### src/rtl/mul_add_seq.sv
// rtl/mul_add_seq.sv - iterative shift-add unsigned multiply-accumulate
//
// Purpose:
//   Computes product = multiplicand * multiplier + addend with a radix-2
//   shift-add loop. Exactly WIDTH iterations run per operation, so the
//   latency is fixed. Only one operation is in flight at a time.
//
// Ports:
//   clk          rising-edge clock
//   rst_n        synchronous active-low reset
//   in_valid     operand set presented
//   in_ready     block can accept operands (IDLE only)
//   multiplicand unsigned operand A, WIDTH bits
//   multiplier   unsigned operand B, WIDTH bits
//   addend       unsigned operand C, WIDTH bits, zero-extended
//   out_valid    product valid (DONE only)
//   out_ready    consumer accepts product
//   product      A*B+C, 2*WIDTH bits, held stable while out_valid is high
//   busy         high while an operation is running or waiting for handoff

module mul_add_seq #(
   parameter int WIDTH = 10
) (
   input  logic                 clk,
   input  logic                 rst_n,
   input  logic                 in_valid,
   output logic                 in_ready,
   input  logic [WIDTH-1:0]     multiplicand,
   input  logic [WIDTH-1:0]     multiplier,
   input  logic [WIDTH-1:0]     addend,
   output logic                 out_valid,
   input  logic                 out_ready,
   output logic [2*WIDTH-1:0]   product,
   output logic                 busy
);

   typedef enum logic [1:0] {
      S_IDLE = 2'd0,
      S_RUN  = 2'd1,
      S_DONE = 2'd2
   } state_t;

   localparam int            CW       = $clog2(WIDTH);
   localparam logic [CW-1:0] CNT_LAST = CW'(WIDTH - 1);

   state_t               state;
   state_t               state_nxt;

   logic [2*WIDTH-1:0]   acc;
   logic [2*WIDTH-1:0]   mcand;
   logic [WIDTH-1:0]     mplier;
   logic [CW-1:0]        cnt;
   logic [2*WIDTH-1:0]   acc_sum;

   logic                 accept;
   logic                 handoff;
   logic                 last_iter;

   assign accept    = in_valid && in_ready;
   assign handoff   = out_valid && out_ready;
   assign last_iter = (state == S_RUN) && (cnt == CNT_LAST);

   // Max result is 2^(2W) - 2^W, so the 2W-bit sum never carries out.
   assign acc_sum = mplier[0] ? (acc + mcand) : acc;

   // State register
   always_ff @(posedge clk) begin
      if (!rst_n) begin
         state <= S_IDLE;
      end else begin
         state <= state_nxt;
      end
   end

   // Next-state logic
   always_comb begin
      state_nxt = state;
      case (state)
         S_IDLE:  if (accept)    state_nxt = S_RUN;
         S_RUN:   if (last_iter) state_nxt = S_DONE;
         S_DONE:  if (handoff)   state_nxt = S_IDLE;
         default:                state_nxt = S_IDLE;
      endcase
   end

   // Outputs decoded from state; in_ready stays low on the handoff cycle
   // because the FSM is still in DONE then.
   always_comb begin
      in_ready  = 1'b0;
      out_valid = 1'b0;
      busy      = 1'b0;
      case (state)
         S_IDLE:  in_ready  = 1'b1;
         S_RUN:   busy      = 1'b1;
         S_DONE:  begin
            out_valid = 1'b1;
            busy      = 1'b1;
         end
         default: in_ready  = 1'b0;
      endcase
   end

   // Datapath: operands are latched on acceptance so the inputs may change
   // freely afterwards. No early exit when mplier reaches zero, which keeps
   // the latency independent of operand values.
   always_ff @(posedge clk) begin
      if (!rst_n) begin
         acc     <= '0;
         mcand   <= '0;
         mplier  <= '0;
         cnt     <= '0;
         product <= '0;
      end else if (accept) begin
         acc     <= {{WIDTH{1'b0}}, addend};
         mcand   <= {{WIDTH{1'b0}}, multiplicand};
         mplier  <= multiplier;
         cnt     <= '0;
      end else if (state == S_RUN) begin
         acc     <= acc_sum;
         mcand   <= mcand << 1;
         mplier  <= mplier >> 1;
         cnt     <= cnt + CW'(1);
         if (last_iter) begin
            product <= acc_sum;
         end
      end
   end

endmodule

### config.mk
export PLATFORM = ihp-sg13g2
export DESIGN_NAME = mul_add_seq
export DESIGN_NICKNAME = d
export VERILOG_FILES = /design/src/rtl/mul_add_seq.sv
export SDC_FILE = /design/constraint.sdc
export NUM_CORES = 1
export LEC_CHECK = 0
export ABC_CLOCK_PERIOD_IN_PS = 2100
export BUFFER_PORTS_ARGS = -buffer_cell sg13g2_buf_2
export CAP_MARGIN = 20
export CELL_PAD_IN_SITES_DETAIL_PLACEMENT = 0
export CELL_PAD_IN_SITES_GLOBAL_PLACEMENT = 1
export CORE_UTILIZATION = 46
export CTS_CLUSTER_SIZE = 5
export DETAILED_ROUTE_END_ITERATION = 16
export PLACE_DENSITY = 0.8
export SLEW_MARGIN = 10
export SYNTH_ARGS = -nofsm -noshare
export SYNTH_HDL_FRONTEND = slang
export SYNTH_SLANG_ARGS = --single-unit
### constraint.sdc
create_clock -name clk -period 2.1 [get_ports clk]
set_input_delay 0.42 -clock clk [delete_from_list [all_inputs] [get_ports clk]]
set_output_delay 0.42 -clock clk [all_outputs]
set_load 0.1 [all_outputs]
; After elaboration in Yosys (flattened, before gate mapping)
; Index checks and enable logic that the tools add are counted.
[totals]
elab_cells = 41
ff_bits = 76
input_bits = 34
[classes]
add_sub_neg = 2
eq_ne = 6
bitwise = 2
n_mux = 14
n_reduce_logical = 9
[op_table]
columns = operator, n
row1 = 10-bit two-way mux, 6
row2 = 20-bit adder, 1
row3 = 20-bit two-way mux, 1
row4 = 2-bit two-way mux, 3
row5 = "2-bit inequality test, second input constant", 3
row6 = 2-bit case mux with 3 select lines, 1
row7 = 3-bit AND reduction, 2
row8 = "4-bit by 1-bit adder with 4-bit output, second input constant", 1
row9 = "4-bit == test, second input constant", 1
row10 = 2-bit OR reduction, 2
row11 = 1-bit logical AND, 3
row12 = 1-bit two-way mux, 3
row13 = "2-bit by 1-bit == test with 1-bit output, second input constant", 1
row14 = "2-bit == test, second input constant", 1
row15 = 2-bit zero test, 1
row16 = 1-bit inverter, 2
row17 = 2-bit nonzero test, 1

; Logic depth before layout (Yosys ltp)
; Gate-level depths: netlist of run 1.
[logic_depth]
depth_word = 5
mapped_depth = 14

; Worst setup path after synthesis of run 1
; No wires, ideal clock.
[synth_timing]
path_kind = flip-flop to flip-flop
start = register acc[0]
end = register product[14]
arrival_time_ns = 1.794
period_less_slack_ns = 1.914
path_stages_with_launch = 13
setup_slack_ns = 0.186
n_path_buf = 0
setup_time_ns = 0.120
path_cell_list = dfrbpq_1 and2_2 a221oi_1 o21ai_1 a21oi_1 nor4_2 a21oi_2 o21ai_1 nand4_1 a22oi_1 xnor2_1 or3_1 and4_1
[synth_between]
elab_chain_len = 2
[synth_rtl]
columns = element, line
row1 = from (decl), 49  ; logic [2*WIDTH-1:0] acc;
row2 = from (signal assigned), 114  ; acc <= {{WIDTH{1'b0}}, addend};
row3 = from (signal assigned), 119  ; acc <= acc_sum;
row4 = 20-bit adder, 64  ; assign acc_sum = mplier[0] ? (acc + mcand) : acc;
row5 = 20-bit two-way mux, 64
row6 = to (signal assigned), 124  ; product <= acc_sum;
row7 = to (decl), 33  ; output logic [2*WIDTH-1:0] product,
; Every way passes these cells.
; A chain may end at the register's enable or synchronous reset.

; Worst setup path in the final report of run 1
; Same ends and word-level chain as after synthesis.

==> out/metrics.csv, run 1 <==
stage,metric,value,unit
timing,Final Hold Viols,0,
clock_tree,Clock Tree Buf Depth,2,
timing,Tcrit/Tclk final,103.0,%
run_status,failing checks,"max-fanout violations, negative setup slack",
clock_tree,number of CTS-inserted buffers,17,
synth,post-synthesis simple-gate area fraction,22.11,%
min_path,hold path depth,3,
timing,setup violators final,2,
critical_path,crit path kind,reg -> reg,
global_routing,initial antenna violation count,0,
synth,#FFs+latches synth,76,
timing,max-fanout violation count,1,
layout,final instance area,0.01001,mm²
timing,FMAX,462.4,MHz
min_path,WHS Endpoint,mplier[9]$_SDFFE_PN0P_,
synth,mean post-synth cell area,14.74,µm²
route,Via density,5.753,
critical_path,crit start category,flop,
timing,minimum clock period,2.163,ns
global_routing,largest net degree at the start of global routing,17,
placement,Final HPWL DP,12870,µm
critical_path,Worst EP arrival,2.39,ns
global_routing,first-pass GRT wire length,27070,µm
critical_path,Worst setup EP type,flop,
route,post-route ant nets,0,
min_path,worst min path class,in -> reg,
synth,ys flop type,dfrbpq_1,
placement,Post-Place Worst Slack,-0.08182,ns
critical_path,R2R setup slack,-0.06,ns
clock_tree,clk root buf,buf_4,
route,WL/cell,23.03,µm
timing,Tightest Pin Transition,0.4583,ns
layout,Fill cells,990,
clock_tree,Worst-Skew Late Latency,0.34,ns
clock_tree,CTS sink count,76,
layout,Post-Layout Cell Count,744,
floorplan,placement row count,35,
global_routing,grt ovf,0,
synth,unique cell type count in the Yosys netlist,33,
critical_path,Reg2Reg Capture Point,product[14]$_SDFFE_PN0P_,
synth,mux contribution to synthesized area,0.4366,%
layout,share of cells above drive strength 1,13.17,%
global_routing,total track usage,8.276,%
run_status,status,finished with violations,
placement,GP Congestion,0.5189,
critical_path,Reg-to-Reg Start,acc[0]$_SDFFE_PN0P_,
timing,final setup margin,-0.06281,ns
clock_tree,H-tree level count,4,
synth,main combinational cell family by area after synthesis,simple AND/OR/NAND/NOR gates,
layout,Area Overhead vs Synth,20.45,%
power,Comb pwr share,8.0,%
clock_tree,"Clk pin slew, worst setup/hold paths",0.04,ns
power,power per cell area,328.4,mW/mm²
clock_tree,CTS tree,done,
synth,post-synthesis sequential area ratio,44.79,%
power,Seq pwr share,62.1,%
floorplan,# Taps,0,
placement,placed insts,698,
synth,XOR/XNOR Fraction of Synth Area,8.033,%
timing,TNS Setup,-0.07446,ns
placement,Port Buffer Count,56,
synth,Syn. warnings,1,
synth,Yosys top cell area share,44.79,%
route,Initial DRC Count,342,
power,Max rail drop VDD,4959,µV
power,Leak Pwr,525.0,nW
power,P_sw,0.6027,mW
route,DR pass1 iterations,4,
route,Routed WL,17140,µm
synth,Mapped Cells,564,
job,Max Cap Viol,0,
route,Metal2 wire length,8891,µm
global_routing,vias in the first global route,4209,
floorplan,area of the core,0.01772,mm²
synth,"area leader, netlist",dfrbpq_1,
placement,placed cell area,0.009330,mm²
timing,clk_skew,0.008289,ns
floorplan,chip height,169.4,µm
route,DR WL Metal3,7631,µm
min_path,startpoint of the worst hold path,multiplier[9],
layout,most frequent cells in the layout,"tiehi, buf_1, dfrbpq_1",
power,clock power share,29.9,%
timing,WHS,0.2632,ns
power,Sw Share,18.33,%
critical_path,R2R depth,14,
floorplan,Ports,57,
layout,nets,776,
synth,Synth area leaders,"dfrbpq_1, nand2_1, a21oi_1",
timing,RSZ-0062 raised after global routing,true,
floorplan,Die ar.,0.02871,mm²
route,vias,4280,
route,DRC,0,
power,P_int,2.685,mW
synth,Compound-Gate Fraction of Synth Area,17.95,%
floorplan,Initial Util,46.92,%
synth,Mapped Area,0.008314,mm²
timing,Max Slew Vio Count,0,
route,top sig layer,Metal5,
critical_path,critical path required time,2.32,ns
floorplan,die width,169.4,µm
critical_path,"critical path fanouts, max",4,
route,Metal4 wire length,608,µm
timing,Rel. slew slack,81.72,%
layout,Ant. Diodes,0,
metal layers:
metal | global-route usage (%) | vias to the layer above
Metal2 | 20.71 | 1906
Metal3 | 13.16 | 126
Metal5 | 0 | -
Metal4 | 0.06368 | 2
Metal1 | - | 2246
registers in the layout (all words and copies together), names as in the netlist:
signal	count
mplier	10
mcand	20
state	2
cnt	4
product	20
acc	20
Yosys cell counts, types with 2 or more instances:
cell type,instances
a21o_1,6
a21oi_1,52
a21oi_2,2
a221oi_1,10
a22oi_1,30
and2_1,22
and3_1,2
buf_1,39
buf_2,7
buf_4,7
dfrbpq_1,76
inv_1,17
mux2_1,2
nand2_1,70
nand2b_1,7
nand3_1,7
nand3b_1,3
nand4_1,2
nor2_1,54
nor2b_1,10
nor3_1,14
nor4_1,7
o21ai_1,49
or2_1,13
or3_1,4
xnor2_1,27
xor2_1,19
power by group through the flow:
stage / Sequential, mW / Combinational [mW] / Clock (mW)
finish: 2.04 / 0.263 / 0.984
global route: 2.05 / 0.295 / 1.07
CTS: 2.04 / 0.247 / 1.00
detailed placement: 2.06 / 0.243 / 0
global placement: 2.06 / 0.241 / 0
floorplan: 2.04 / 0.183 / 0
worst max path at each step:
stage	from	to	slack, ns	cells after the start
3_5_place_dp	acc[1]$_SDFFE_PN0P_	product[14]$_SDFFE_PN0P_	-0.08	12
3_3_place_gp	acc[1]$_SDFFE_PN0P_	product[14]$_SDFFE_PN0P_	0.04	12
6_report	acc[0]$_SDFFE_PN0P_	product[14]$_SDFFE_PN0P_	-0.06	14
5_1_grt	acc[0]$_SDFFE_PN0P_	product[14]$_SDFFE_PN0P_	-0.16	14
4_1_cts	acc[0]$_SDFFE_PN0P_	product[14]$_SDFFE_PN0P_	-0.001	12
2_1_floorplan	acc[0]$_SDFFE_PN0P_	product[14]$_SDFFE_PN0P_	0.19	12
critical path, cell delays in order (launching register included):
cell	delay, ns
dfrbpq_1	0.18
and2_2	0.11
a221oi_1	0.08
buf_1	0.10
o21ai_1	0.14
buf_1	0.12
a21oi_2	0.07
nor4_2	0.23
a21oi_2	0.14
o21ai_1	0.14
nand4_1	0.14
a22oi_1	0.13
xnor2_1	0.19
or3_1	0.13
and4_1	0.14
metrics by stage:
stage / util, % / total power, mW
floorplan: - / 2.227
global placement: 52.66 / 2.301
detailed placement: 52.66 / 2.305
CTS: 55.16 / 3.291
global route: 56.52 / 3.407
finish: 56.52 / 3.289
final cells by class:
class | instances | area (µm²) | share of cell area [%]
multi-input combinational | 416 | 4117 | 41.11
sequential | 76 | 3727 | 37.22
timing repair buffer | 137 | 1105 | 11.03
tie | 76 | 551.6 | 5.508
clock buffer | 17 | 391.9 | 3.914
inverter | 18 | 99.79 | 0.9966
clock inverter | 4 | 21.77 | 0.2174
cells by family (layout without fill, tap and decap cells):
family | after synthesis | in the layout
buffers and inverters | 71 | 176
AO/OA/AOI/OAI | 149 | 149
XOR/XNOR | 46 | 46
AND/OR/NAND/NOR | 219 | 219
flip-flops | 76 | 76
multiplexers | 2 | 2
other | 1 | 76
repair_timing:
| item | CTS | global route |
|---|---|---|
| resized for setup | 0 | 15 |
| pin swaps | 5 | 27 |
| cloned | 0 | 0 |
| setup endpoints to repair | 2 | 16 |
| setup buffers | 4 | 23 |
| hold buffers | 0 | 0 |
Note: power is estimated with default switching activity, not from simulation.
==> run 2: changes to the inputs <==
- BUFFER_PORTS_ARGS: -buffer_cell sg13g2_buf_2 -> default
- CORE_UTILIZATION: 46 -> 50
- DONT_BUFFER_PORTS: default -> 1
- PLACE_DENSITY: 0.8 -> 0.92
==> run 2 against run 1 <==
Compared with the run above: the run ends with max-fanout violations unresolved; critical path depth is 2 lower; maximum frequency is 3.9% higher; setup slack better by 0.082 ns; largest power group unchanged.
==> out/metrics.csv, run 2 (synthesis results as in run 1) <==
stage,metric,value,unit
clock_tree,H-tree level count,4,
layout,Post-Layout Cell Count,678,
timing,Tcrit/Tclk final,99.10,%
power,Max rail drop VDD,3785,µV
placement,Final HPWL DP,11760,µm
global_routing,global route hottest layer,Metal2,
route,vias,4044,
placement,Port Buffer Count,0,
route,post-route ant nets,0,
global_routing,Metal2 Use GR,19.87,%
timing,RSZ-0062 raised after global routing,true,
critical_path,critical path required time,2.30,ns
critical_path,Worst EP arrival,2.28,ns
timing,max-fanout violation count,1,
global_routing,routing usage on Metal3,13.15,%
timing,minimum clock period,2.081,ns
layout,nets,710,
global_routing,total track usage,8.085,%
layout,Fill cells,895,
floorplan,die width,163.9,µm
timing,clk_skew,0.004117,ns
run_status,status,finished with violations,
timing,Rel. slew slack,81.70,%
layout,most frequent cells in the layout,"tiehi, dfrbpq_1, buf_1",
timing,final setup margin,0.01897,ns
route,Via density,5.965,
power,power per cell area,345.6,mW/mm²
critical_path,"critical path fanouts, max",5,
global_routing,initial antenna violation count,0,
timing,Final Hold Viols,0,
global_routing,Metal4 usage,0,%
timing,FMAX,480.5,MHz
global_routing,first-pass GRT wire length,24760,µm
layout,Top Registers,"acc x20, mcand x20, product x20",
timing,Tightest Pin Transition,0.4588,ns
timing,TNS Setup,0,ns
layout,Area Overhead vs Synth,12.70,%
critical_path,crit start category,flop,
global_routing,vias in the first global route,3996,
route,Routed WL,15680,µm
clock_tree,cts hold-fix bufs,0,
global_routing,largest net degree at the start of global routing,20,
critical_path,crit path kind,reg -> reg,
global_routing,grt ovf,0,
clock_tree,clk root buf,buf_4,
layout,"commonest non-fill, non-tap cell in the layout",tiehi,
layout,Ant. Diodes,0,
clock_tree,CTS tree,done,
floorplan,placement row count,33,
route,Initial DRC Count,341,
timing,setup violators final,0,
floorplan,# Taps,0,
layout,share of cells above drive strength 1,4.572,%
clock_tree,Worst-Skew Late Latency,0.33,ns
floorplan,Initial Util,51.81,%
clock_tree,CTS sink count,76,
power,Final Power,3.238,mW
placement,GP Congestion,0.4982,
route,DRC,0,
placement,placed insts,641,
floorplan,Ports,57,
run_status,failing checks,max-fanout violations,
critical_path,Worst setup EP type,flop,
layout,final core utilization,58.39,%
route,DR pass1 iterations,4,
power,Leak Pwr,451.2,nW
route,WL/cell,23.13,µm
placement,Post-Place Worst Slack,-0.01979,ns
job,Max Cap Viol,0,
floorplan,chip height,163.9,µm
timing,Max Slew Vio Count,0,
min_path,worst min path class,in -> reg,
clock_tree,"Clk pin slew, worst setup/hold paths",0.03,ns
clock_tree,Clock Tree Buf Depth,2,
floorplan,Die ar.,0.02688,mm²
clock_tree,number of CTS-inserted buffers,17,
floorplan,area of the core,0.01605,mm²
[run 2: report_power, final]
group	internal, mW	switching [mW]
Clock	0.579	0.392
Combinational	0.0727	0.151
Sequential	2.01	0.0307
[run 2: stage by stage]
stage / instance area [µm²] / hold WS (ns)
finish: 9370 / 0.1736
global route: 9370 / 0.1400
CTS: 9230 / 0.1634
detailed placement: 8809 / 0.2940
global placement: 8809 / 0.2886
floorplan: 8858 / 0.2780
[run 2: area by class of cell]
| cell class | instances | area (µm²) | share of cell area (%) |
|---|---|---|---|
| multi-input cells | 416 | 4059 | 43.32 |
| flip-flops and latches | 76 | 3730 | 39.81 |
| clock buffers | 17 | 391.9 | 4.183 |
| inverters | 18 | 99.79 | 1.065 |
| clock inverters | 4 | 21.77 | 0.2324 |
| tie cells | 76 | 551.6 | 5.887 |
| repair buffers | 71 | 515.3 | 5.500 |
[run 2: timing repair]
| item | CTS | global route |
|---|---|---|
| pin swaps | 2 | 27 |
| endpoints found under the setup margin | 2 | 16 |
| gates resized for setup | 0 | 8 |
| setup buffers | 1 | 15 |
[run 2: worst paths after layout]
| path | from | end | slack (ns) | depth (start not counted) |
|---|---|---|---|---|
| min | rst_n | product[9]$_SDFFE_PN0P_ | 0.17 | 1 |
| max reg2reg | acc[1]$_SDFFE_PN0P_ | product[18]$_SDFFE_PN0P_ | 0.02 | 12 |
| max | acc[1]$_SDFFE_PN0P_ | product[18]$_SDFFE_PN0P_ | 0.02 | 12 |
| min reg2reg | mplier[1]$_SDFFE_PN0P_ | mplier[1]$_SDFFE_PN0P_ | 0.30 | 2 |
[run 2: worst max-delay path, stage by stage, from the launching register on]
cell      delay [ns]
dfrbpq_2        0.20
or2_1           0.12
a221oi_1        0.21
o21ai_1         0.18
a221oi_1        0.21
a21o_1          0.16
a21oi_2         0.11
o21ai_1         0.18
a221oi_1        0.12
or2_1           0.15
mux2_1          0.15
xor2_1          0.10
a21oi_1         0.07
[run 2: per-layer routing]
| metal | routed length, µm | vias up | share of wire, % |
|---|---|---|---|
| Metal5 | 15 | - | 0.096 |
| Metal4 | 638 | 3 | 4.1 |
| Metal3 | 7041 | 95 | 45 |
| Metal2 | 7984 | 1832 | 51 |
| Metal1 | - | 2114 | - |
